$ cat config.mk
export PLATFORM = asap7
export DESIGN_NAME = iiitb_pusr
export DESIGN_NICKNAME = d
export VERILOG_FILES = /design/src/rtl/iiitb_pusr.sv
export SDC_FILE = /design/constraint.sdc
export NUM_CORES = 1
export LEC_CHECK = 0
export BUFFER_PORTS_ARGS = -buffer_cell BUFx2_ASAP7_75t_R
export CORE_MARGIN = 0.5
export CORE_UTILIZATION = 55
export CORNER = BC
export DETAILED_ROUTE_END_ITERATION = 16
export GPL_TIMING_DRIVEN = 0
export PLACE_DENSITY = 0.9
export SLEW_MARGIN = 40
export SYNTH_ARGS = -nofsm -noshare
export SYNTH_HDL_FRONTEND = slang
export SYNTH_SLANG_ARGS = --single-unit
$ cat constraint.sdc
# times in ps, capacitances in fF
create_clock -name clock -period 210 [get_ports clock]
set_input_delay 21 -clock clock [delete_from_list [all_inputs] [get_ports clock]]
set_output_delay 21 -clock clock [all_outputs]
set_load 10 [all_outputs]
$ cat src/rtl/iiitb_pusr.sv
// Parametrised universal shift register with single-step modes and multi-step bursts.
// Define USR_PARITY_EN to add the parity_out port (XOR of data_out).
module iiitb_pusr #(
    parameter int WIDTH = 8,
    localparam int SHW  = $clog2(WIDTH + 1)
) (
    input  logic             clock,
    input  logic             clear_n,
    input  logic             en,
    input  logic [2:0]       mode,
    input  logic [WIDTH-1:0] data_in,
    input  logic             sl_ser,
    input  logic             sr_ser,
    input  logic             start,
    input  logic [SHW-1:0]   shamt,
    output logic [WIDTH-1:0] data_out,
    output logic             sl_out,
    output logic             sr_out,
    output logic             busy,
`ifdef USR_PARITY_EN
    output logic             done,
    output logic             parity_out
`else
    output logic             done
`endif
);

    typedef enum logic {IDLE, RUN} state_t;

    localparam logic [SHW-1:0] MAX_STEPS = SHW'(WIDTH);

    state_t           r_state;
    logic [WIDTH-1:0] r_q;
    logic [SHW-1:0]   r_count;
    logic [2:0]       r_mode;
    logic             r_done;

    state_t           w_nextState;
    logic [WIDTH-1:0] w_nextQ;
    logic [SHW-1:0]   w_nextCount;
    logic [2:0]       w_nextMode;
    logic             w_nextDone;
    logic [2:0]       w_stepMode;
    logic [WIDTH-1:0] w_stepResult;
    logic             w_isShift;
    logic [SHW-1:0]   w_steps;

    // In RUN the latched mode drives the datapath; live inputs are ignored.
    assign w_stepMode = (r_state == RUN) ? r_mode : mode;
    assign w_isShift  = (mode == 3'b001) || (mode == 3'b010) || (mode == 3'b100) ||
                        (mode == 3'b101) || (mode == 3'b110);
    assign w_steps    = (shamt > MAX_STEPS) ? MAX_STEPS : shamt;

    always_comb begin
        w_stepResult = r_q;
        case (w_stepMode)
            3'b000:  w_stepResult = r_q;
            3'b001:  w_stepResult = {r_q[WIDTH-2:0], sl_ser};
            3'b010:  w_stepResult = {sr_ser, r_q[WIDTH-1:1]};
            3'b011:  w_stepResult = data_in;
            3'b100:  w_stepResult = {r_q[WIDTH-2:0], r_q[WIDTH-1]};
            3'b101:  w_stepResult = {r_q[0], r_q[WIDTH-1:1]};
            3'b110:  w_stepResult = {r_q[WIDTH-1], r_q[WIDTH-1:1]};
            default: w_stepResult = '0;
        endcase
    end

    always_comb begin
        w_nextState = r_state;
        w_nextQ     = r_q;
        w_nextCount = r_count;
        w_nextMode  = r_mode;
        w_nextDone  = 1'b0;
        if (en) begin
            w_nextQ = w_stepResult;
            case (r_state)
                IDLE: begin
                    if (start && w_isShift && (shamt != '0)) begin
                        w_nextMode = mode;
                        if (w_steps == SHW'(1)) begin
                            w_nextDone = 1'b1;
                        end else begin
                            w_nextCount = w_steps - SHW'(1);
                            w_nextState = RUN;
                        end
                    end
                end
                RUN: begin
                    w_nextCount = r_count - SHW'(1);
                    if (r_count == SHW'(1)) begin
                        w_nextState = IDLE;
                        w_nextDone  = 1'b1;
                    end
                end
                default: w_nextState = IDLE;
            endcase
        end
    end

    // Reset wins over everything, so a mid-burst clear aborts without a done pulse.
    always_ff @(posedge clock) begin
        if (!clear_n) begin
            r_state <= IDLE;
            r_q     <= '0;
            r_count <= '0;
            r_mode  <= 3'b000;
            r_done  <= 1'b0;
        end else begin
            r_state <= w_nextState;
            r_q     <= w_nextQ;
            r_count <= w_nextCount;
            r_mode  <= w_nextMode;
            r_done  <= w_nextDone;
        end
    end

    assign data_out = r_q;
    assign sl_out   = r_q[WIDTH-1];
    assign sr_out   = r_q[0];
    assign busy     = (r_state == RUN);
    assign done     = r_done;
`ifdef USR_PARITY_EN
    assign parity_out = ^r_q;
`endif

endmodule

Word level (Yosys, flattened, before mapping). Cells that the tools add are included.

Bits in registers: 17. Output and inout port bits: 12.

Eq/ne operators: 15. Reduce and logical (&&, ||, !) cells: 13. Bitwise logic cells: 3. Mux-type cells: 14. Add/subtract/negate cells: 2. Order comparisons: 1.

Operators by type and width (count): $pmux 8 s7 (1); $eq 3x3->1 const B (6); $mux 4 (3); $eq 3x2->1 const B (3); $reduce_and 3->1 (3); $eq 4x1->1 const B (2); $pmux 4 s2 (1); $sub 4x1->4 const B (2); $eq 3x1->1 const B (2); $mux 1 (6); $gt 4x4->1 const B (1); $logic_or 1x1->1 (4); $ne 2x2->1 const B (2); $pmux 1 s2 (2); $reduce_and 2->1 (2); $reduce_bool 4->1 (1); $logic_not 3->1 (1); $mux 3 (1); $not 1->1 (3); $logic_and 1x1->1 (2).

Longest topological paths before layout. Gate-level depths: netlist of the first run.

Word-level depth: 9. Gate-level depth with buffers: 6. Depth with buffers taken out: 6.

Worst setup path before layout of the first run. Ideal clock, no wire load.

Path type: register to register. From: register r_state (netlist: busy). To: register r_q[7] (netlist: data_out[7]). Library setup time: 10.1 ps. Arrival time: 186.1 ps. Slack: 13.8 ps. Required time: 199.9 ps. Stages on the path, launching flop included: 7. Path through: DFFHQNx1 -> BUFx6f -> NAND2x2 -> NAND2x1 -> XNOR2x2 -> AO32x1 -> OA211x2.

Longest elaborated chain between the ends: 4.

Ends and longest elaborated chain: start, declared (RTL line 32) `state_t r_state;`; start signal, assigned (RTL line 109) `r_state <= w_nextState;`; $mux 3 (*) (RTL line 49) `assign w_stepMode = (r_state == RUN) ? r_mode : mode;`; branches (longest 3 deep; another with $pmux 8 s7); end signal, assigned (RTL line 110) `r_q <= w_nextQ;`; end, declared (RTL line 33) `logic [WIDTH-1:0] r_q;`.

Mark *: on every way between the ends. A chain may end at the register's enable or synchronous reset.

Worst setup path in the final report of the first run.
From: register r_state (netlist: busy). To: register r_q[5] (netlist: data_out[5]).

Longest elaborated chain between the ends: 4.

Ends and longest elaborated chain (RTL line): $mux 3 (*) (49); branches (longest 3 deep; another with $pmux 8 s7).

Marked as above.

==> results of run 1 <==
[metrics by stage]
step | cells | power (mW) | utilization [%]
after global routing | 242 | 0.398 | 69.9
after floorplan | 164 | 0.293 | -
final | 242 | 0.388 | 69.9
after global placement | 237 | 0.320 | 68.8
after detailed placement | 237 | 0.323 | 68.8
after CTS | 241 | 0.386 | 69.6
[Yosys cell counts (3+ instances only)]
master    number
AND3x1         7
AO32x1         7
OR3x1          5
AOI21x1        3
MAJx2          3
AO22x1         3
AO21x1        16
NAND2x1       14
INVx1         20
DFFHQNx1      17
AOI221x1       4
NAND2x2        3
AND2x2        11
AO221x1        3
BUFx2          6
XNOR2x2        3
OA211x2       16
NOR2x1         6
[layout by cell type (no fill, tap or decap), drive strengths merged, types with 2 or more instances in the layout]
cell type	count
INV	21
NOR2	6
OA21	2
AND4	2
AOI21	3
AOI221	4
OR4	2
NAND2	17
AOI211	2
OA211	16
MAJ	3
AO22	3
OR3	6
DFFHQN	17
AO221	3
AO32	7
AND3	7
AND2	11
OR2	2
XNOR2	3
AO21	16
BUF	43
[critical path, delay by kind of cell (launching register included)]
family	cells	cell delay, ps
AOI/OAI and AO/OA	2	43
buffers and inverters	1	17
DFF	1	56
and+or+nand+nor	3	74
[flip-flops by register name (all words and copies together) (netlist names)]
signal and count:
busy 1, data_out 8, done 1, r_count 4, r_mode 3
[how the worst max path moves through the flow]
stage,start,endpoint,slack (ps),cells past startpoint
finish,busy,data_out[5],6,6
CTS,busy,data_out[7],7,6
floorplan,busy,data_out[7],14,6
global placement,busy,data_out[7],6,6
global route,busy,data_out[5],1,6
detailed placement,busy,data_out[6],3,5
[area by class of cell]
class	instances	share of cell area (%)
plain buffers	7	2.50
flip-flops and latches	17	21.3
repair buffers	32	10.1
multi-input cells	119	55.6
well taps	42	5.25
inverters	21	4.13
clock buffers	4	1.25
[timing repair]
action | 4_1_cts | 5_1_grt
setup buffers | 0 | 1
hold buffers | 0 | 0
setup endpoints to repair | 0 | 1
[power groups by stage]
stage	Clock (mW)	Combinational (mW)	Sequential (mW)
after floorplan	0	0.144	0.148
after global placement	0	0.171	0.149
after detailed placement	0	0.173	0.149
after CTS	0.0672	0.174	0.145
after global routing	0.0710	0.182	0.145
final	0.0668	0.176	0.145
[routing by layer]
layer | up-vias | share of wire, %
M1 | 672 | -
M2 | 883 | 36
M3 | 129 | 51
M4 | 17 | 10
M5 | 0 | 1.7
M6 | 0 | 0
M7 | - | 0
[cell families (layout without fill, tap and decap cells)]
group,count (synthesis),in the layout,synth area share (%)
XOR/XNOR,3,3,2.47
flip-flops,17,17,25.5
adder cells (fa/ha/maj),3,3,2.02
buffers and inverters,28,64,7.94
AO/OA/AOI/OAI,58,58,35.6
AND/OR/NAND/NOR,55,55,26.5
==> flow_summary_export.csv, run 1 <==
group,metric,value,unit
synth,async_flop_share,0,%
floorplanning,die_w,6.95,um
setup_path,r2r-start,"busy",
placement,place_area,22.9,um^2
floorplanning,placementRows,21,
synth,synth_top_area_share,25.5,%
synth,synthTopCellsByArea,"DFFHQNx1 25%, OA211x2 9.6%, AO21x1 7.2%",
timing,hold_viol_final,0,
timing,finalWorstSetupSlack,5.59,ps
placement,gp_congestion,0.490,
clocking,clk_path_buf_depth,2,
detailed_routing,post_drt_wl_per_cell,1.66,um
setup_path,cp.required,232,ps
final_layout,fill_cells,183,
detailed_routing,via_count,1701,
timing,hold-worst-slack,7.26,ps
setup_path,slowest_stage,"DFFHQNx1",
final_layout,fin_nets,222,
placement,post-place-ws,3.12,ps
clocking,cts_tree,"built",
clocking,clk_latency,34,ps
global_route,grt_pass1_vias,1641,
final_layout,drive_gt1_share,43.0,%
timing,skew,2.97,ps
global_route,busiest_layer,"M2",
final_layout,register_area,4.96,um^2
clocking,clk_pin_slew,24,ps
setup_path,cp_cell_sequence,"INVx4 -> NAND2x2 -> AND2x2 -> OR3x2 -> OA211x2 -> AOI221x1",
timing,fmaxAchievable,4.89,GHz
setup_path,end_kind,"register",
placement,dpl.hpwl,312,um
power_and_ir_drop,power_leakage,13.9,nW
synth,syn_area,19.5,um^2
setup_path,worstPathMaxFanout,8,
timing,setup_tns,0,ps
global_route,grt_max_degree,11,
setup_path,timing_worst_setup_path_type,"reg2reg",
setup_path,r2r_cells,6,
timing,worstMarginPinSlew,54.0,ps
synth,yosys.cell_types.count,30,
global_route,grt_pass1_wl,695,um
setup_path,slowest_delay,56,ps
synth,syn_nets,185,
detailed_routing,wl_m3,207,um
timing,drv_slew,0,
floorplanning,coreArea,33.4,um^2
synth,ys_warn_count,1,
clocking,post_cts_resized,0,
clocking,h-tree-depth,1,
setup_path,start_kind,"register",
global_route,grt.overflow.total,0,
worst_hold_path,hold_start,"mode[1]",
detailed_routing,via_per_inst,7.03,
worst_hold_path,min_path_cells,2,
power_and_ir_drop,power.switching,150,uW
power_and_ir_drop,power_density,16600,mW/mm^2
global_route,grt_use_total,10.8,%
floorplanning,fp.dieArea,48.3,um^2
power_and_ir_drop,pwr-share-comb,45.4,%
synth,synth_top_area_cell,"DFFHQNx1",
detailed_routing,drc_errors,0,
power_and_ir_drop,swShare,38.8,%
timing,period_minus_slack,204,ps
job,drv_cap,0,
status,status,"finished, final reports clean",
global_route,use_m3,22.1,%
floorplanning,initial_utilization,58.3,%
floorplanning,num_io_pins,33,
timing,slew_headroom,83.1,%
power_and_ir_drop,peakVddDrop,9.87,mV
setup_path,regToRegEndpoint,"data_out[5]",
setup_path,r2r_slack,6,ps
power_and_ir_drop,intPower,237,uW
final_layout,fin_area,23.3,um^2
placement,numPortBuffers,31,
detailed_routing,wl_m2,145,um
final_layout,syn2layout_area_growth,19.9,%
synth,synth_cells,164,
worst_hold_path,hold_class,"in2reg",
detailed_routing,drt-total-wl,402,um
worst_hold_path,worstHoldEndpoint,"r_mode[1]",
floorplanning,chipHeight,6.95,um
timing,post-route-period-util,97.3,%
synth,seq_area_frac_synth,25.5,%
detailed_routing,drtIter0Drc,42,
final_layout,num_antenna_cells,0,
synth,syn_area_per_cell,0.119,um^2
timing,rsz0062_at_grt,"false",
detailed_routing,ant_nets,0,
timing,setup_viol,0,
global_route,m4_usage,3.01,%
final_layout,multiInputGateArea,13.0,um^2
clocking,cts_sinks,17,
detailed_routing,first_pass_iters,4,
synth,yosys_most_used_dff,"DFFHQNx1",
clocking,clock-root-buffer,"BUFx2",
global_route,use_m2,25.1,%
power_and_ir_drop,power_frac_seq,37.3,%
setup_path,crit_arrival,227,ps
power_and_ir_drop,power.share.clock,17.2,%
detailed_routing,m4_length,41,um
clocking,cts_buffers,3,
synth,ys_ff_latch,17,
No activity file was read; power rests on OpenSTA's default activity.
==> run 2, diff against run 1 <==
--- a/config.mk
+++ b/config.mk
@@ -7,11 +7,12 @@
 export LEC_CHECK = 0
 export BUFFER_PORTS_ARGS = -buffer_cell BUFx2_ASAP7_75t_R
 export CORE_MARGIN = 0.5
-export CORE_UTILIZATION = 55
+export CORE_UTILIZATION = 57
 export CORNER = BC
+export CTS_BUF_LIST = BUFx8_ASAP7_75t_R
 export DETAILED_ROUTE_END_ITERATION = 16
 export GPL_TIMING_DRIVEN = 0
-export PLACE_DENSITY = 0.9
+export PLACE_DENSITY_LB_ADDON = 0.05
 export SLEW_MARGIN = 40
 export SYNTH_ARGS = -nofsm -noshare
 export SYNTH_HDL_FRONTEND = slang
==> run 2 against run 1 <==
Net effect: setup slack gained 1.2 ps; final cell count down 0.41%; sequential cell count stayed put; count of clock-buffer cells in the layout is 1 lower; via count shrank 0.59%; die area decreased by 3.0%.
==> flow_summary_export.csv, run 2 (same netlist as run 1, synthesis figures left out) <==
group,metric,value,unit
status,status,"finished, final reports clean",
global_route,grt_pass1_wl,690,um
final_layout,fin_nets,221,
final_layout,stdcell_count,241,
detailed_routing,drtIter0Drc,44,
timing,slew_headroom,81.9,%
global_route,busiest_layer,"M3",
setup_path,worstPathMaxFanout,8,
timing,hold_viol_final,0,
detailed_routing,ant_nets,0,
power_and_ir_drop,intPower,278,uW
final_layout,fill_cells,192,
power_and_ir_drop,power_density,18300,mW/mm^2
detailed_routing,drt-total-wl,415,um
clocking,clock-root-buffer,"BUFx8",
power_and_ir_drop,pwr-share-comb,40.7,%
worst_hold_path,min_path_cells,2,
global_route,grt.overflow.total,0,
detailed_routing,wl_m2,150,um
clocking,post_cts_resized,0,
clocking,clk_path_buf_depth,2,
final_layout,final_cell_mix,"37 x BUFx2, 21 x INVx1, 17 x DFFHQNx1",
detailed_routing,m4_length,35,um
setup_path,timing_worst_setup_path_type,"reg2reg",
final_layout,num_antenna_cells,0,
global_route,grt_pass1_vias,1626,
final_layout,final_common_cell,"BUFx2",
final_layout,syn2layout_area_growth,20.8,%
setup_path,cp.required,232,ps
floorplanning,die_w,6.84,um
global_route,grt_max_degree,11,
clocking,clk_latency,34,ps
timing,setup_tns,0,ps
timing,fmaxAchievable,4.92,GHz
detailed_routing,wl_m3,218,um
placement,gp_congestion,0.496,
detailed_routing,post_drt_wl_per_cell,1.72,um
power_and_ir_drop,power_leakage,14.2,nW
placement,dpl.hpwl,326,um
placement,place_area,22.9,um^2
floorplanning,num_io_pins,33,
detailed_routing,first_pass_iters,4,
final_layout,register_area,4.96,um^2
detailed_routing,via_count,1691,
clocking,h-tree-depth,1,
power_and_ir_drop,peakVddDrop,10.7,mV
global_route,grt_use_total,11.1,%
clocking,cts_buffers,3,
power_and_ir_drop,power.switching,152,uW
detailed_routing,drc_errors,0,
floorplanning,fp.dieArea,46.8,um^2
setup_path,start_kind,"register",
clocking,cts_tree,"built",
detailed_routing,via_per_inst,7.02,
timing,worstMarginPinSlew,57.8,ps
placement,dp_cells,237,
final_layout,multiInputGateArea,13.0,um^2
timing,drv_slew,0,
power_and_ir_drop,power.share.clock,25.3,%
power_and_ir_drop,swShare,35.4,%
final_layout,drive_gt1_share,42.2,%
timing,post-route-period-util,96.8,%
global_route,use_m2,24.2,%
clocking,cts_hold_buffers,0,
clocking,cts_sinks,17,
timing,setup_viol,0,
setup_path,end_kind,"register",
timing,period_minus_slack,203,ps
final_layout,fin_area,23.5,um^2
clocking,clk_pin_slew,11,ps
setup_path,crit_arrival,225,ps
final_layout,largest_reg_flops,8,
worst_hold_path,hold_class,"in2reg",
floorplanning,initial_utilization,59.4,%
floorplanning,chipHeight,6.84,um
power_and_ir_drop,power_frac_seq,33.9,%
timing,rsz0062_at_grt,"false",
job,drv_cap,0,
global_route,m4_usage,2.86,%
timing,skew,1.81,ps
floorplanning,placementRows,21,
setup_path,r2r_cells,5,
floorplanning,coreArea,32.8,um^2
placement,numPortBuffers,31,
global_route,use_m3,24.2,%
clocking,postCtsSetupBuffers,0,
## run 2: cell count changes in the layout (fill, tap and decap cells not counted), sizes merged
| cell | previous run | this run |
|---|---|---|
| BUF | 43 | 41 |
| INV | 21 | 22 |
## run 2: cell type report
| type | instances | area share (%) |
|---|---|---|
| Tap cell | 42 | 5.21 |
| Clock buffer | 3 | 2.23 |
| Inverter | 21 | 4.09 |
| Buffer | 7 | 2.48 |
| Multi-Input combinational cell | 119 | 55.1 |
| Timing Repair Buffer | 31 | 9.61 |
| Sequential cell | 17 | 21.1 |
| Clock inverter | 1 | 0.186 |
## run 2: power by group through the flow
stage	Combinational (mW)	Sequential [mW]	Clock, mW
floorplan	0.144	0.148	0
global placement	0.172	0.149	0
detailed placement	0.174	0.149	0
CTS	0.174	0.146	0.110
global route	0.181	0.147	0.113
finish	0.175	0.146	0.109
## run 2: final timing paths
kind                                   from          end  slack [ps]
worst max-delay path                   busy  data_out[5]           7
worst min-delay path                mode[1]    r_mode[1]          10
worst max register to register         busy  data_out[5]           7
worst min register to register  data_out[5]  data_out[5]          43
## run 2: worst max-delay path, cell delays in order, from the launching register on
cell      delay, ps
DFFHQNx1         55
NAND2x1          24
AND2x2           32
OR3x2            35
OA211x2          32
AOI221x1         11
## run 2: metrics by stage
| step | utilization [%] | power (mW) | hold WS (ps) | worst slack, ps |
|---|---|---|---|---|
| after global placement | 70.0 | 0.321 | 42.9 | 4.85 |
| after detailed placement | 70.0 | 0.324 | 43.4 | 2.46 |
| after CTS | 71.8 | 0.430 | 9.58 | 8.64 |
| after global routing | 71.8 | 0.440 | 9.92 | 2.48 |
| final | 71.8 | 0.431 | 9.53 | 6.81 |
| after floorplan | - | 0.293 | 32.1 | 13.8 |
## run 2: layer usage
layer | part of all wire (%) | up-vias
M1 | - | 670
M2 | 36 | 887
M3 | 53 | 116
M4 | 8.4 | 18
M5 | 2.4 | 0
M6 | 0 | 0
M7 | 0 | -
==> run 3, diff against run 2 <==
--- a/config.mk
+++ b/config.mk
@@ -6,8 +6,10 @@
 export NUM_CORES = 1
 export LEC_CHECK = 0
 export BUFFER_PORTS_ARGS = -buffer_cell BUFx2_ASAP7_75t_R
+export CELL_PAD_IN_SITES_DETAIL_PLACEMENT = 0
+export CELL_PAD_IN_SITES_GLOBAL_PLACEMENT = 1
 export CORE_MARGIN = 0.5
-export CORE_UTILIZATION = 57
+export CORE_UTILIZATION = 43
 export CORNER = BC
 export CTS_BUF_LIST = BUFx8_ASAP7_75t_R
 export DETAILED_ROUTE_END_ITERATION = 16
==> run 3 against run 2 <==
Net effect: die area grew 28%; global-route usage decreased by 1.6 points; combinational power is essentially flat; sequential share of layout area shrank 0.16 points; count of clock-buffer cells in the layout is the same; largest cell class unchanged.
==> flow_summary_export.csv, run 3 (same netlist as run 1, synthesis figures left out) <==
group,metric,value,unit
setup_path,regToRegEndpoint,"data_out[5]",
status,status,"finished, final reports clean",
floorplanning,placementRows,24,
setup_path,r2r-start,"busy",
clocking,postCtsSetupBuffers,0,
detailed_routing,post_drt_wl_per_cell,1.78,um
detailed_routing,via_count,1654,
setup_path,crit_family,"simple AND/OR/NAND/NOR gates",
global_route,use_m3,17.5,%
job,drv_cap,0,
detailed_routing,drtIter0Drc,49,
clocking,clk_path_buf_depth,2,
timing,finalWorstSetupSlack,5.53,ps
final_layout,fin_nets,221,
timing,worstMarginPinSlew,60.5,ps
placement,dpl.hpwl,341,um
clocking,post_cts_resized,0,
setup_path,worstSetupStartpoint,"busy",
final_layout,final_cell_mix,"37 x BUFx2, 21 x INVx1, 17 x DFFHQNx1",
worst_hold_path,hold_class,"in2reg",
floorplanning,coreArea,43.0,um^2
global_route,m4_usage,1.57,%
setup_path,cp_cell_sequence,"INVx4 -> NAND2x2 -> AND2x2 -> OR3x2 -> OA211x2 -> AOI221x1",
setup_path,r2r_cells,6,
power_and_ir_drop,power_density,18200,mW/mm^2
clocking,cts_tree,"built",
placement,place_area,23.1,um^2
final_layout,largest_reg_flops,8,
timing,post-route-period-util,97.4,%
placement,post-place-ws,3.34,ps
final_layout,syn2layout_area_growth,21.7,%
timing,setup_tns,0,ps
placement,gp_congestion,0.511,
detailed_routing,drt-total-wl,439,um
power_and_ir_drop,peakVddDrop,3.92,mV
timing,skew,0.897,ps
setup_path,end_kind,"register",
detailed_routing,via_per_inst,6.70,
clocking,cts_sinks,17,
clocking,clock-root-buffer,"BUFx8",
timing,drv_slew,0,
timing,hold_viol_final,0,
clocking,cts_hold_buffers,0,
global_route,grt_use_total,9.50,%
setup_path,timing_worst_setup_path_type,"reg2reg",
final_layout,fin_util,55.0,%
final_layout,fin_area,23.7,um^2
floorplanning,fp.dieArea,59.7,um^2
setup_path,r2r_slack,6,ps
timing,setup_viol,0,
worst_hold_path,min_path_cells,2,
floorplanning,initial_utilization,45.2,%
clocking,cts_buffers,3,
timing,fmaxAchievable,4.89,GHz
detailed_routing,drc_errors,0,
setup_path,crit_arrival,226,ps
global_route,use_m2,24.2,%
final_layout,num_antenna_cells,0,
floorplanning,num_io_pins,33,
final_layout,final_common_cell,"BUFx2",
floorplanning,chipHeight,7.73,um
worst_hold_path,worstHoldEndpoint,"r_mode[1]",
timing,slew_headroom,81.1,%
setup_path,start_kind,"register",
worst_hold_path,hold_start,"mode[1]",
global_route,grt_pass1_wl,705,um
placement,numPortBuffers,31,
power_and_ir_drop,power,432,uW
global_route,busiest_layer,"M2",
detailed_routing,first_pass_iters,3,
setup_path,slowest_stage,"DFFHQNx1",
timing,rsz0062_at_grt,"false",
setup_path,slowest_delay,54,ps
setup_path,cp.required,231,ps
global_route,grt_max_degree,11,
setup_path,worstPathMaxFanout,8,
final_layout,drive_gt1_share,42.2,%
timing,period_minus_slack,204,ps
detailed_routing,ant_nets,0,
clocking,h-tree-depth,1,
setup_path,worst-path-buf-inv,1,
clocking,clk_latency,33,ps
floorplanning,die_w,7.73,um
global_route,grt.overflow.total,0,
power_and_ir_drop,power_leakage,14.2,nW
clocking,clk_pin_slew,11,ps
global_route,grt_pass1_vias,1598,
-- run 3: where the power goes --
group,switching [mW],internal (mW),total [mW]
sequential,0.00888,0.137,0.146
combinational,0.101,0.0749,0.175
clock,0.0447,0.0659,0.111
total,0.154,0.278,0.432
-- run 3: worst max-delay path by stage --
stage	to	slack (ps)	depth (start not counted)
2_1_floorplan	data_out[7]	14	6
6_report	data_out[5]	6	6
4_1_cts	data_out[5]	7	6
3_5_place_dp	data_out[7]	3	6
3_3_place_gp	data_out[2]	3	5
5_1_grt	data_out[7]	1	6
-- run 3: metrics by stage --
step | hold WS (ps) | cells
floorplan | 32.1 | 164
global placement | 43.4 | 243
detailed placement | 44.0 | 243
CTS | 9.72 | 247
global route | 9.19 | 247
finish | 9.98 | 247
-- run 3: layer usage --
| metal | wire [um] | up-vias |
|---|---|---|
| M5 | 14 | 0 |
| M1 | - | 670 |
| M3 | 201 | 85 |
| M2 | 193 | 874 |
| M6 | 0 | 0 |
| M4 | 29 | 25 |
| M7 | 0 | - |
-- run 3: area by class of cell --
cell class | count | area, um^2
Buffer | 7 | 0.583
Clock buffer | 3 | 0.525
Clock inverter | 1 | 0.0437
Fill cell | 257 | 19.3
Inverter | 21 | 0.962
Multi-Input combinational cell | 119 | 13.0
Sequential cell | 17 | 4.96
Tap cell | 48 | 1.40
Timing Repair Buffer | 31 | 2.26
